<file path="config.mk">
export PLATFORM = ihp-sg13g2
export DESIGN_NAME = de10_top
export DESIGN_NICKNAME = d
export VERILOG_FILES = /design/src/rtl/de10_pkg.sv /design/src/rtl/de10_seg7_decoder.sv /design/src/rtl/de10_top.sv
export SDC_FILE = /design/constraint.sdc
export NUM_CORES = 1
export LEC_CHECK = 0
export BUFFER_PORTS_ARGS = -buffer_cell sg13g2_buf_4
export CAP_MARGIN = 0
export CORE_UTILIZATION = 30
export CTS_BUF_LIST = sg13g2_buf_4
export DETAILED_ROUTE_END_ITERATION = 12
export SETUP_SLACK_MARGIN = 0.15
export SLEW_MARGIN = 20
export SYNTH_ARGS = -nofsm -noshare
export SYNTH_HDL_FRONTEND = slang
export SYNTH_SLANG_ARGS = --single-unit
</file>
<file path="constraint.sdc">
create_clock -name ADC_CLK_10 -period 2.3 [get_ports ADC_CLK_10]
set_input_delay 0.46 -clock ADC_CLK_10 [delete_from_list [all_inputs] [get_ports ADC_CLK_10]]
set_output_delay 0.46 -clock ADC_CLK_10 [all_outputs]
set_load 0.05 [all_outputs]
</file>
<file path="src/rtl/de10_pkg.sv">
//------------------------------------------------------------------------------
// Module   : de10_pkg
// Brief    : Shared constants for the DE10-Lite counter top: digit count and
//            active-low seven-segment patterns (DP off).
// Revision : 1.0 - initial release
//------------------------------------------------------------------------------
`default_nettype none

package de10_pkg;

   localparam int NDIG = 6;

   localparam logic [7:0] SEG_0     = 8'hC0;
   localparam logic [7:0] SEG_1     = 8'hF9;
   localparam logic [7:0] SEG_2     = 8'hA4;
   localparam logic [7:0] SEG_3     = 8'hB0;
   localparam logic [7:0] SEG_4     = 8'h99;
   localparam logic [7:0] SEG_5     = 8'h92;
   localparam logic [7:0] SEG_6     = 8'h82;
   localparam logic [7:0] SEG_7     = 8'hF8;
   localparam logic [7:0] SEG_8     = 8'h80;
   localparam logic [7:0] SEG_9     = 8'h90;
   localparam logic [7:0] SEG_BLANK = 8'hFF;

endpackage

`default_nettype wire

</file>
<file path="src/rtl/de10_seg7_decoder.sv">
//------------------------------------------------------------------------------
// Module   : seg7_decoder
// Brief    : Combinational BCD to active-low seven-segment decoder; non-BCD
//            codes blank the digit.
// Revision : 1.0 - initial release
//------------------------------------------------------------------------------
`default_nettype none

module seg7_decoder
   import de10_pkg::*;
(
   input  logic [3:0] i_digit,
   output logic [7:0] o_seg
);

   always_comb begin
      o_seg = SEG_BLANK;
      case (i_digit)
         4'd0:    o_seg = SEG_0;
         4'd1:    o_seg = SEG_1;
         4'd2:    o_seg = SEG_2;
         4'd3:    o_seg = SEG_3;
         4'd4:    o_seg = SEG_4;
         4'd5:    o_seg = SEG_5;
         4'd6:    o_seg = SEG_6;
         4'd7:    o_seg = SEG_7;
         4'd8:    o_seg = SEG_8;
         4'd9:    o_seg = SEG_9;
         default: o_seg = SEG_BLANK;
      endcase
   end

endmodule

`default_nettype wire

</file>
<file path="src/rtl/de10_top.sv">
//------------------------------------------------------------------------------
// Module   : de10_top
// Brief    : DE10-Lite board top: selectable-rate tick divider driving a
//            6-digit BCD up/down counter on HEX5..HEX0 with status on LEDR.
// Revision : 1.0 - initial release
//------------------------------------------------------------------------------
`default_nettype none

module de10_top
   import de10_pkg::*;
#(
   parameter int FAST_DIV = 1_000_000,
   parameter int SLOW_DIV = 10_000_000,
   parameter int DIV_W    = 24
) (
   input  logic       ADC_CLK_10,
   input  logic [1:0] KEY,
   input  logic [9:0] SW,
   output logic [9:0] LEDR,
   output logic [7:0] HEX0,
   output logic [7:0] HEX1,
   output logic [7:0] HEX2,
   output logic [7:0] HEX3,
   output logic [7:0] HEX4,
   output logic [7:0] HEX5
);

   localparam logic [DIV_W-1:0] c_fastMax = DIV_W'(FAST_DIV - 1);
   localparam logic [DIV_W-1:0] c_slowMax = DIV_W'(SLOW_DIV - 1);

   logic clk;
   logic rst;
   logic w_down;
   logic w_hold;
   logic w_unusedSw;

   assign clk        = ADC_CLK_10;
   assign rst        = ~KEY[0];
   assign w_down     = SW[0];
   assign w_hold     = SW[9];
   assign w_unusedSw = SW[1];

   logic                       r_rateSync1;
   logic                       r_rateSync2;
   logic                       r_heartbeat;
   logic [DIV_W-1:0]           r_div;
   logic [NDIG-1:0][3:0]       r_digit;

   logic [DIV_W-1:0]           w_limitMax;
   logic                       w_tick;
   logic [NDIG-1:0][3:0]       w_nextDigit;
   logic                       w_carry;
   logic [NDIG-1:0][7:0]       w_seg;

   // ">=" rather than "==" so a drop to a smaller limit forces an immediate tick
   assign w_limitMax = r_rateSync2 ? c_slowMax : c_fastMax;
   assign w_tick     = ~w_hold & (r_div >= w_limitMax);

   // Ripple carry/borrow through the digits, lowest first
   always_comb begin
      w_nextDigit = r_digit;
      w_carry     = 1'b1;
      for (int i = 0; i < NDIG; i++) begin
         if (w_carry) begin
            if (w_down) begin
               if (r_digit[i] == 4'd0 || r_digit[i] > 4'd9) begin
                  w_nextDigit[i] = 4'd9;
               end else begin
                  w_nextDigit[i] = r_digit[i] - 4'd1;
                  w_carry        = 1'b0;
               end
            end else begin
               if (r_digit[i] >= 4'd9) begin
                  w_nextDigit[i] = 4'd0;
               end else begin
                  w_nextDigit[i] = r_digit[i] + 4'd1;
                  w_carry        = 1'b0;
               end
            end
         end
      end
   end

   always_ff @(posedge clk or posedge rst) begin
      if (rst) begin
         r_rateSync1 <= 1'b1;
         r_rateSync2 <= 1'b1;
         r_heartbeat <= 1'b0;
         r_div       <= '0;
         r_digit     <= '0;
      end else begin
         r_rateSync1 <= KEY[1];
         r_rateSync2 <= r_rateSync1;
         if (w_tick) begin
            r_div       <= '0;
            r_digit     <= w_nextDigit;
            r_heartbeat <= ~r_heartbeat;
         end else if (!w_hold) begin
            r_div <= r_div + 1'b1;
         end
      end
   end

   generate
      for (genvar g = 0; g < NDIG; g++) begin : g_seg
         seg7_decoder u_dec (
            .i_digit (r_digit[g]),
            .o_seg   (w_seg[g])
         );
      end
   endgenerate

   assign HEX0 = w_seg[0];
   assign HEX1 = w_seg[1];
   assign HEX2 = w_seg[2];
   assign HEX3 = w_seg[3];
   assign HEX4 = w_seg[4];
   assign HEX5 = w_seg[5];

   assign LEDR = {SW[9:2], r_heartbeat, r_rateSync2};

endmodule

`default_nettype wire

</file>
# Word-level counts from Yosys, hierarchy flattened
# Memory sizes are Yosys's and may differ from the RTL's.
# Cells that the tools add are included.
[op_classes]
add_sub_neg = 13
order_cmp = 13
eq_ne = 1
muxes = 40
n_bitwise = 3
reduce_logical = 17
[op_table]
columns = ["cell", "n"]
rows = [
  ["$mux 24", 3],
  ["$mux 4", 18],
  ["$add 24x1->24 const B", 1],
  ["$add 4x1->4 const B", 6],
  ["$ge 24x24->1", 1],
  ["$ge 4x4->1 const B", 6],
  ["$gt 4x4->1 const B", 6],
  ["$logic_not 4->1", 6],
  ["$sub 4x1->4 const B", 6],
  ["$mux 1", 19],
  ["$reduce_and 2->1", 5],
  ["$logic_or 1x1->1", 6],
  ["$ne 2x1->1 const B", 1],
  ["$not 1->1", 2],
  ["$and 1x1->1", 1],
]
[totals]
register_bits = 51
mem_bits_ro = 672
out_inout_bits = 58
mem_count = 6
[mem_list]
columns = ["name", "depth", "word_bits", "rd", "rd_clocked_by_memory_dff", "wr", "line", "text"]
rows = [
  ["(name not given)", 16, 7, 1, 0, 0, "de10_seg7_decoder.sv:18", "case (i_digit)"],
  ["(name not given)", 16, 7, 1, 0, 0, "de10_seg7_decoder.sv:18", ""],
  ["(name not given)", 16, 7, 1, 0, 0, "de10_seg7_decoder.sv:18", ""],
  ["(name not given)", 16, 7, 1, 0, 0, "de10_seg7_decoder.sv:18", ""],
  ["(name not given)", 16, 7, 1, 0, 0, "de10_seg7_decoder.sv:18", ""],
  ["(name not given)", 16, 7, 1, 0, 0, "de10_seg7_decoder.sv:18", ""],
]

# Depth between registers and ports, before layout
# Gate-level depths: netlist (run 1).
[depth]
ltp_word = 9
depth_mapped = 12

# Hierarchy
# Synthesis (run 1) repeated with hierarchy kept, for this count alone.
[hier_totals]
hier_cells = 660
hier_area_um2 = 8039.0
[modules_own_cells]
columns = ["module", "instances", "cells_per_inst", "area_each_um2", "seq_area_each_um2"]
rows = [
  ["de10_top", 1, 497, 6595.1, 2498.4],
  ["seg7_decoder at g_seg[4].u_dec ...", 2, 28, 252.1, 0.0],
  ["seg7_decoder at g_seg[2].u_dec ...", 2, 27, 230.4, 0.0],
  ["seg7_decoder at g_seg[0].u_dec", 1, 28, 263.0, 0.0],
  ["seg7_decoder at g_seg[1].u_dec", 1, 25, 215.9, 0.0],
]

# Worst setup path before layout (run 1)
# Ideal clock, no wire load.
[synth_path]
path_type = "input to register"
startpoint = "input SW[9]"
endpoint = "register r_div[22]"
setup_time_ns = 0.121
t_arrival_ns = 1.730
t_required_ns = 2.179
setup_slack_ns = 0.449
path_stages = 10
path_cell_list = "nand3b_1 -> buf_4 -> nor4_2 -> and2_1 -> buf_8 -> nand4_1 -> nor4_2 -> nand2_1 -> xor2_1 -> nor2_2"
[synth_via]
elab_chain_len = 3
elab_cells_between_ends = 4
classes_between = "eq/ne: 1; mux: 1; bitwise: 2"
[synth_rtl]
columns = ["element", "line", "text"]
rows = [
  ["from (decl)", "de10_top.sv:18", "input logic [9:0] SW,"],
  ["$not 1->1", "de10_top.sv:57", "assign w_tick = ~w_hold & (r_div >= w_limitMax);"],
  ["$and 1x1->1", "de10_top.sv:57", ""],
  ["$ne 2x1->1 (no line) / $mux 24 (equally long branches)", "-", ""],
  ["to (signal assigned)", "de10_top.sv:99", "r_div <= r_div + 1'b1;"],
  ["to (decl)", "de10_top.sv:46", "logic [DIV_W-1:0] r_div;"],
]
# Parallel ways exist; a longest one is shown, timed or not.
# A chain may end at the register's enable or synchronous reset.

# Final worst setup path (run 1)
[layout_path]
startpoint = "register r_rateSync2"
endpoint = "register r_digit[23] (netlist name)"
[layout_via]
elab_chain_len = 4
[layout_rtl]
columns = ["element", "line", "text"]
rows = [
  ["from (decl)", "de10_top.sv:44", "logic r_rateSync2;"],
  ["from (signal assigned)", "de10_top.sv:93", "r_rateSync2 <= r_rateSync1;"],
  ["$mux 24", "de10_top.sv:56", "assign w_limitMax = r_rateSync2 ? c_slowMax : c_fastMax;"],
  ["$ge 24x24->1", "de10_top.sv:57", ""],
  ["$and 1x1->1", "de10_top.sv:57", ""],
  ["$reduce_and 2->1 (no line)", "-", ""],
  ["to (signal assigned)", "de10_top.sv:96", "r_digit <= w_nextDigit;"],
  ["to (decl)", "de10_top.sv:47", "logic [NDIG-1:0][3:0] r_digit;"],
]
# Every way passes these cells.

==> results of run 1 <==
[stage by stage]
| step | util (%) | cells | power, mW | cell area [um^2] | worst slack, ns |
|---|---|---|---|---|---|
| 2_1_floorplan | - | 605 | 2.75 | 7600 | 0.449 |
| 5_1_grt | 33.9 | 659 | 3.81 | 8330 | 0.241 |
| 4_1_cts | 33.9 | 659 | 3.61 | 8330 | 0.397 |
| 6_report | 33.9 | 659 | 3.58 | 8330 | 0.435 |
| 3_3_place_gp | 33.3 | 645 | 3.25 | 8170 | 0.287 |
| 3_5_place_dp | 33.3 | 645 | 3.26 | 8170 | 0.267 |
[worst register-to-register path, stage by stage, from the launching register on]
cell and delay, ns:
dfrbpq_1 0.22, inv_1 0.17, mux2_1 0.20, nor4_1 0.14, nand3b_1 0.29, a221oi_1 0.24, buf_1 0.19, buf_1 0.14
a22oi_1 0.07, o21ai_1 0.09
[cell type report]
cell class / instances / area (um^2)
fillers: 1669 / 16200
inverters: 28 / 152
repair buffers: 116 / 1200
clock inverters: 5 / 27.2
tie cells: 6 / 43.5
flip-flops and latches: 51 / 2500
clock buffers: 9 / 131
multi-input cells: 444 / 4270
[state kept, by name, summed over array words and instances (netlist names)]
signal / count
r_heartbeat: 1
r_div: 24
r_digit: 24
r_rateSync1: 1
r_rateSync2: 1
[routing by layer]
metal   global-route usage (%)  vias up  wire (um)  share of wire (%)
Metal1                       -     2175          -                  -
Metal2                    12.2     1768       7560                 55
Metal3                    8.28       62       6040                 44
Metal4                  0.0119        0        213                1.5
Metal5                       0        -          0                  0
[power groups by stage]
stage	sequential (mW)	combinational [mW]	clock (mW)
CTS	1.53	1.71	0.365
global route	1.55	1.86	0.397
detailed placement	1.55	1.71	0
finish	1.53	1.70	0.353
global placement	1.55	1.70	0
floorplan	1.46	1.28	0
[cells by family after synthesis]
| kind of cell | count (synthesis) |
|---|---|
| AND/OR/NAND/NOR | 259 |
| AO/OA/AOI/OAI | 153 |
| buffers and inverters | 104 |
| flip-flops | 51 |
| XOR/XNOR | 25 |
| multiplexers | 7 |
| other | 1 |
[worst max-delay path by stage]
stage	from	end	slack (ns)	depth (start not counted)
after floorplan	SW[9]	r_div[22]	0.45	10
after global placement	SW[9]	r_digit[23]	0.29	9
after detailed placement	SW[0]	r_digit[23]	0.27	11
after CTS	r_rateSync2	r_digit[23]	0.40	9
after global routing	r_rateSync2	r_digit[23]	0.24	9
final	r_rateSync2	r_digit[23]	0.44	9
[synth_stat cells, types with 14 or more instances]
cell / instances / area (um^2)
nand4_1: 14 / 152
a22oi_1: 24 / 260
o21ai_1: 61 / 553
nand2b_1: 16 / 145
nand3_1: 32 / 290
dfrbpq_1: 51 / 2500
a21oi_1: 48 / 435
inv_1: 28 / 152
nor2_1: 65 / 472
nor3_1: 14 / 127
nand2_1: 57 / 414
a21o_1: 14 / 178
buf_1: 62 / 450
==> metrics.md, run 1 <==
| Metric | Value |
|---|---|
| Crit path cell chain | `inv_1, mux2_1, nor4_1, nand3b_1, a221oi_1, buf_1, buf_1, a22oi_1, o21ai_1` |
| Max-Cap Viols | `0` |
| Routed len/inst | `21.0 um` |
| Buffers & Inverters on Critical Path | `3` |
| Sequential-to-total area share from yosys stat | `33.0%` |
| IO buf count | `49` |
| Worst hold start | `r_rateSync1` |
| Final hold violations | `0` |
| Clock-pin slew on the worst setup and hold paths | `0.05 ns` |
| Site row count | `41` |
| Yosys reg bits | `51` |
| Synth warn | `1` |
| Pin count of the biggest net entering global routing | `9` |
| Critical path arrival | `1.98 ns` |
| Sequential Power Share | `42.7%` |
| Clock latency on the worst-skew pair | `0.24 ns` |
| Overall routing resource usage | `5.02%` |
| Max-fanout violation count | `0` |
| Status | `completed` |
| Clk_skew | `0.0111 ns` |
| Reg2Reg Setup Slack | `0.44 ns` |
| Post-CTS setup buffer count | `0` |
| Max Root-Sink Buffers | `2` |
| Slew margin rel. | `86.5%` |
| # setup viols final | `0` |
| Worst path max stage delay | `0.29 ns` |
| Clk pwr share | `9.9%` |
| P_int | `2.17 mW` |
| Final Slew Violations | `0` |
| Crit Path Class | `reg2reg` |
| Post-route ant nets | `0` |
| Routability cong. | `0.497` |
| Post-synth top flop | `dfrbpq_1` |
| Remaining global-route overflow | `0` |
| Peak supply drop | `5.86 mV` |
| Hold Crit Endpoint | `r_rateSync2` |
| CTS Hold Bufs | `0` |
| Syn Inst Count | `600` |
| Hold/Removal Path Class | `reg2reg` |
| Mapped cell area | `7560 um^2` |
| # IOs | `71` |
| Global-route wire length before repair | `23,200 um` |
| Most frequent cells in the layout | `nor2_1, buf_1, o21ai_1` |
| Avg Vias per Cell | `6.08` |
| CP most frequent cell | `buf_1` |
| CP delay by family, top | `buffers and inverters` |
| Initial antenna violation count | `0` |
| WHS | `0.199 ns` |
| Min Tclk post-route | `1.86 ns` |
| XOR/XNOR Fraction of Synth Area | `4.80%` |
| Fin nets | `669` |
| CP max stage cell | `nand3b_1` |
| CP Max Fanout | `8` |
| Layout area overhead | `10.1%` |
| Final wirelength | `13,800 um` |
| Psw | `1.41 mW` |
| # Taps | `0` |
| Die ar. | `37,600 um^2` |
| Die width | `194 um` |
| Simple-gate area share of the yosys netlist | `30.0%` |
| Syn Area/Cell | `12.6 um^2` |
| Comb pwr share | `47.4%` |
| Detailed-route DRC error count | `0` |
| Setup TNS | `0 ns` |
| Depth of the worst hold-timing path | `0` |
| Root Driver | `buf_4` |
| Worst r2r dst | `r_digit[23]` |
| Mux contribution to synthesized area | `1.68%` |
| Vias in the first global route | `3,998` |
| Distinct cells, synth | `34` |
| Initial Util | `30.8%` |
| Compound-Gate Fraction of Synth Area | `20.0%` |
| CTS buffer count | `9` |
| Commonest non-fill, non-tap cell in the layout | `nor2_1` |
| Worst EP required | `2.41 ns` |
| Antenna diodes | `0` |
| Via Count | `4,005` |
| Pwr dens | `430 nW/um^2` |
| H-tree level count | `3` |
| CTS tree | `done` |
| DRT iter0 DRCs | `185` |
| Max Clk Rate | `536 MHz` |
| Initial DRT Pass Iterations | `4` |
| R2R cell count | `9` |
| P_leak | `1040 nW` |
| Period utilisation layout | `81.1%` |
| RSZ-0062 raised after global routing | `no` |
| Startpoint types | `register` |
| Switching share of power | `39.4%` |
| Die Ht | `194 um` |
| Slew @ Worst Pin | `0.338 ns` |
| Share of cells above drive strength 1 | `10.3%` |
| RR Startpoint | `r_rateSync2` |
| Clk sinks | `51` |
| Hpwl dp | `10,700 um` |
| Critical Path Sink Type | `register` |
| Core area | `24,500 um^2` |
| Largest family of logic cells by synthesized area | `simple AND/OR/NAND/NOR gates` |
| CTS resizes | `0` |
Note: power is estimated with default switching activity, not from simulation.
==> inputs of run 2 (changes only) <==
Settings changed: ABC_AREA from default to 1.
Clock period 2.3 ns to 1.9 ns, I/O delays scaled along.
==> metrics.md, run 2 <==
| Metric | Value |
|---|---|
| Die ar. | `33,200 um^2` |
| Die width | `182 um` |
| Remaining global-route overflow | `0` |
| CTS tree | `done` |
| Period utilisation layout | `91.7%` |
| Switching share of power | `45.4%` |
| Routability cong. | `0.501` |
| CP max stage cell | `dfrbpq_2` |
| P_int | `3.21 mW` |
| Pwr dens | `779 nW/um^2` |
| Core area | `21,100 um^2` |
| Yosys top cell by area | `dfrbpq_1` |
| Min Tclk post-route | `1.74 ns` |
| Avg Vias per Cell | `5.72` |
| Place WS | `0.0711 ns` |
| Worst path max stage delay | `0.21 ns` |
| Comb pwr share | `57.6%` |
| Syn Area/Cell | `12.0 um^2` |
| Clk sinks | `51` |
| CP delay by family, top | `simple AND/OR/NAND/NOR gates` |
| Clock-pin slew on the worst setup and hold paths | `0.05 ns` |
| Critical path arrival | `1.86 ns` |
| Clock latency on the worst-skew pair | `0.23 ns` |
| IO buf count | `49` |
| Layout area overhead | `16.4%` |
| Routed len/inst | `19.9 um` |
| Max Clk Rate | `574 MHz` |
| Fin nets | `633` |
| Overall routing resource usage | `5.10%` |
| P_leak | `871 nW` |
| Biggest regs | `r_digit x24, r_div x24` |
| Slew margin rel. | `90.3%` |
| Via Count | `3,562` |
| Final Slew Violations | `0` |
| Share of cells above drive strength 1 | `14.9%` |
| Synth top area cells | `dfrbpq_1, nor2_1, nand2_1` |
| Die Ht | `182 um` |
| CTS buffer count | `9` |
| Initial DRT Pass Iterations | `4` |
| Initial antenna violation count | `0` |
| Sequential-to-total area share from yosys stat | `38.4%` |
| Worst setup margin | `0.158 ns` |
| Pin count of the biggest net entering global routing | `9` |
| Global-route wire length before repair | `20,600 um` |
| Buffers & Inverters on Critical Path | `1` |
| Psw | `2.68 mW` |
| RSZ-0062 raised after global routing | `yes` |
| Hold/Removal Path Class | `reg2reg` |
| Distinct cells, synth | `31` |
| Sequential Power Share | `35.3%` |
| Antenna diodes | `0` |
| Crit Path Class | `reg2reg` |
| Yosys reg bits | `51` |
| # IOs | `71` |
| Max-fanout violation count | `0` |
| Critical Path Sink Type | `register` |
| Final wirelength | `12,400 um` |
| Site row count | `38` |
| CP Max Fanout | `4` |
| Final hold violations | `0` |
| Hpwl dp | `9900 um` |
| Slew @ Worst Pin | `0.243 ns` |
| DRT iter0 DRCs | `165` |
| Clk pwr share | `7.1%` |
| Post-synth top cells | `nor2_1, nand2_1, inv_1` |
| Fillers | `1,430` |
| Root Driver | `buf_4` |
| Peak supply drop | `9.28 mV` |
| Max Root-Sink Buffers | `2` |
| # Taps | `0` |
| WHS | `0.204 ns` |
| Startpoint types | `register` |
| Synth warn | `1` |
| Commonest non-fill, non-tap cell in the layout | `nor2_1` |
| H-tree level count | `3` |
| Detailed-route DRC error count | `0` |
| Clk_skew | `0.00683 ns` |
| Vias in the first global route | `3,562` |
| Crit path cell chain | `nand3_1, nor3_2, nand2_2, nor3_2, nand2_2, nor4_2, nand3_1, nor2_2, inv_2, nor3_2, nand2_2, nor2_2, nand2_2, nand2_1, nor2_1` |
| Syn Inst Count | `543` |
| Top-count cell post-synth | `nor2_1` |
| CP most frequent cell | `nand2_2` |
| # setup viols final | `0` |
| Initial Util | `30.8%` |
| Post-synth top flop | `dfrbpq_1` |
| Status | `completed` |
| Worst EP required | `2.01 ns` |
| Most frequent cells in the layout | `nor2_1, nand2_1, inv_1` |
| Post-route ant nets | `0` |
| Reg2Reg Setup Slack | `0.16 ns` |
| Max-Cap Viols | `0` |
| Mapped cell area | `6500 um^2` |
| Top cell type's share of synthesized area | `38.4%` |
[run 2: final timing paths]
path	end	from	cells past startpoint
worst max register to register	r_div[22]	r_div[0]	15
max in group asynchronous	r_digit[5]	KEY[0]	3
min in group asynchronous	r_div[19]	KEY[0]	1
worst min-delay path	r_rateSync2	r_rateSync1	0
worst max-delay path	r_div[22]	r_div[0]	15
worst min register to register	r_rateSync2	r_rateSync1	0
[run 2: through the flow]
step / utilization [%] / total power [mW] / std cells / setup TNS, ns / cell area [um^2]
3_3_place_gp: 34.1 / 5.45 / 592 / 0 / 7200
2_1_floorplan: - / 4.40 / 548 / 0 / 6540
3_5_place_dp: 34.1 / 5.51 / 592 / 0 / 7200
5_1_grt: 35.9 / 6.27 / 623 / -0.00674 / 7570
4_1_cts: 35.0 / 5.93 / 608 / 0 / 7380
6_report: 35.9 / 5.89 / 623 / 0 / 7570
[run 2: power groups by stage]
stage               sequential [mW]  combinational, mW  clock, mW
floorplan                      1.98               2.43          0
global placement               2.09               3.37          0
detailed placement             2.10               3.41          0
CTS                            2.08               3.42      0.431
global route                   2.12               3.69      0.467
finish                         2.08               3.40      0.416
[run 2: metal layers]
layer | global-route usage (%) | vias to the layer above | wire (um)
Metal4 | 0.0405 | 0 | 237
Metal2 | 13.1 | 1586 | 7130
Metal1 | - | 1923 | -
Metal5 | 0 | - | 0
Metal3 | 7.84 | 53 | 5030
[run 2: kinds of logic after synthesis]
kind of cell              after synthesis  share of synthesized area (%)
xor gates and xnor gates                9                           2.01
AOI/OAI and AO/OA                     110                           16.1
other                                   1                          0.112
buffers and inverters                 108                           10.2
and+or+nand+nor                       264                           33.1
DFF                                    51                           38.4
[run 2: layout make-up]
class	count	area [um^2]	area share, %
clock inverter	5	27.2	0.360
inverter	73	401	5.30
sequential	51	2500	33.1
multi-input combinational	383	3370	44.6
tie	6	43.5	0.575
timing repair buffer	96	1090	14.4
clock buffer	9	131	1.73
[run 2: what timing repair did]
item / 4_1_cts / 5_1_grt
hold buffers: 0 / 0
setup endpoints to repair: 15 / 33
hold endpoints to repair: 0 / 0
pin swaps: 2 / 14
gates resized for setup: 3 / 18
cloned: 0 / 0
setup buffers: 2 / 15
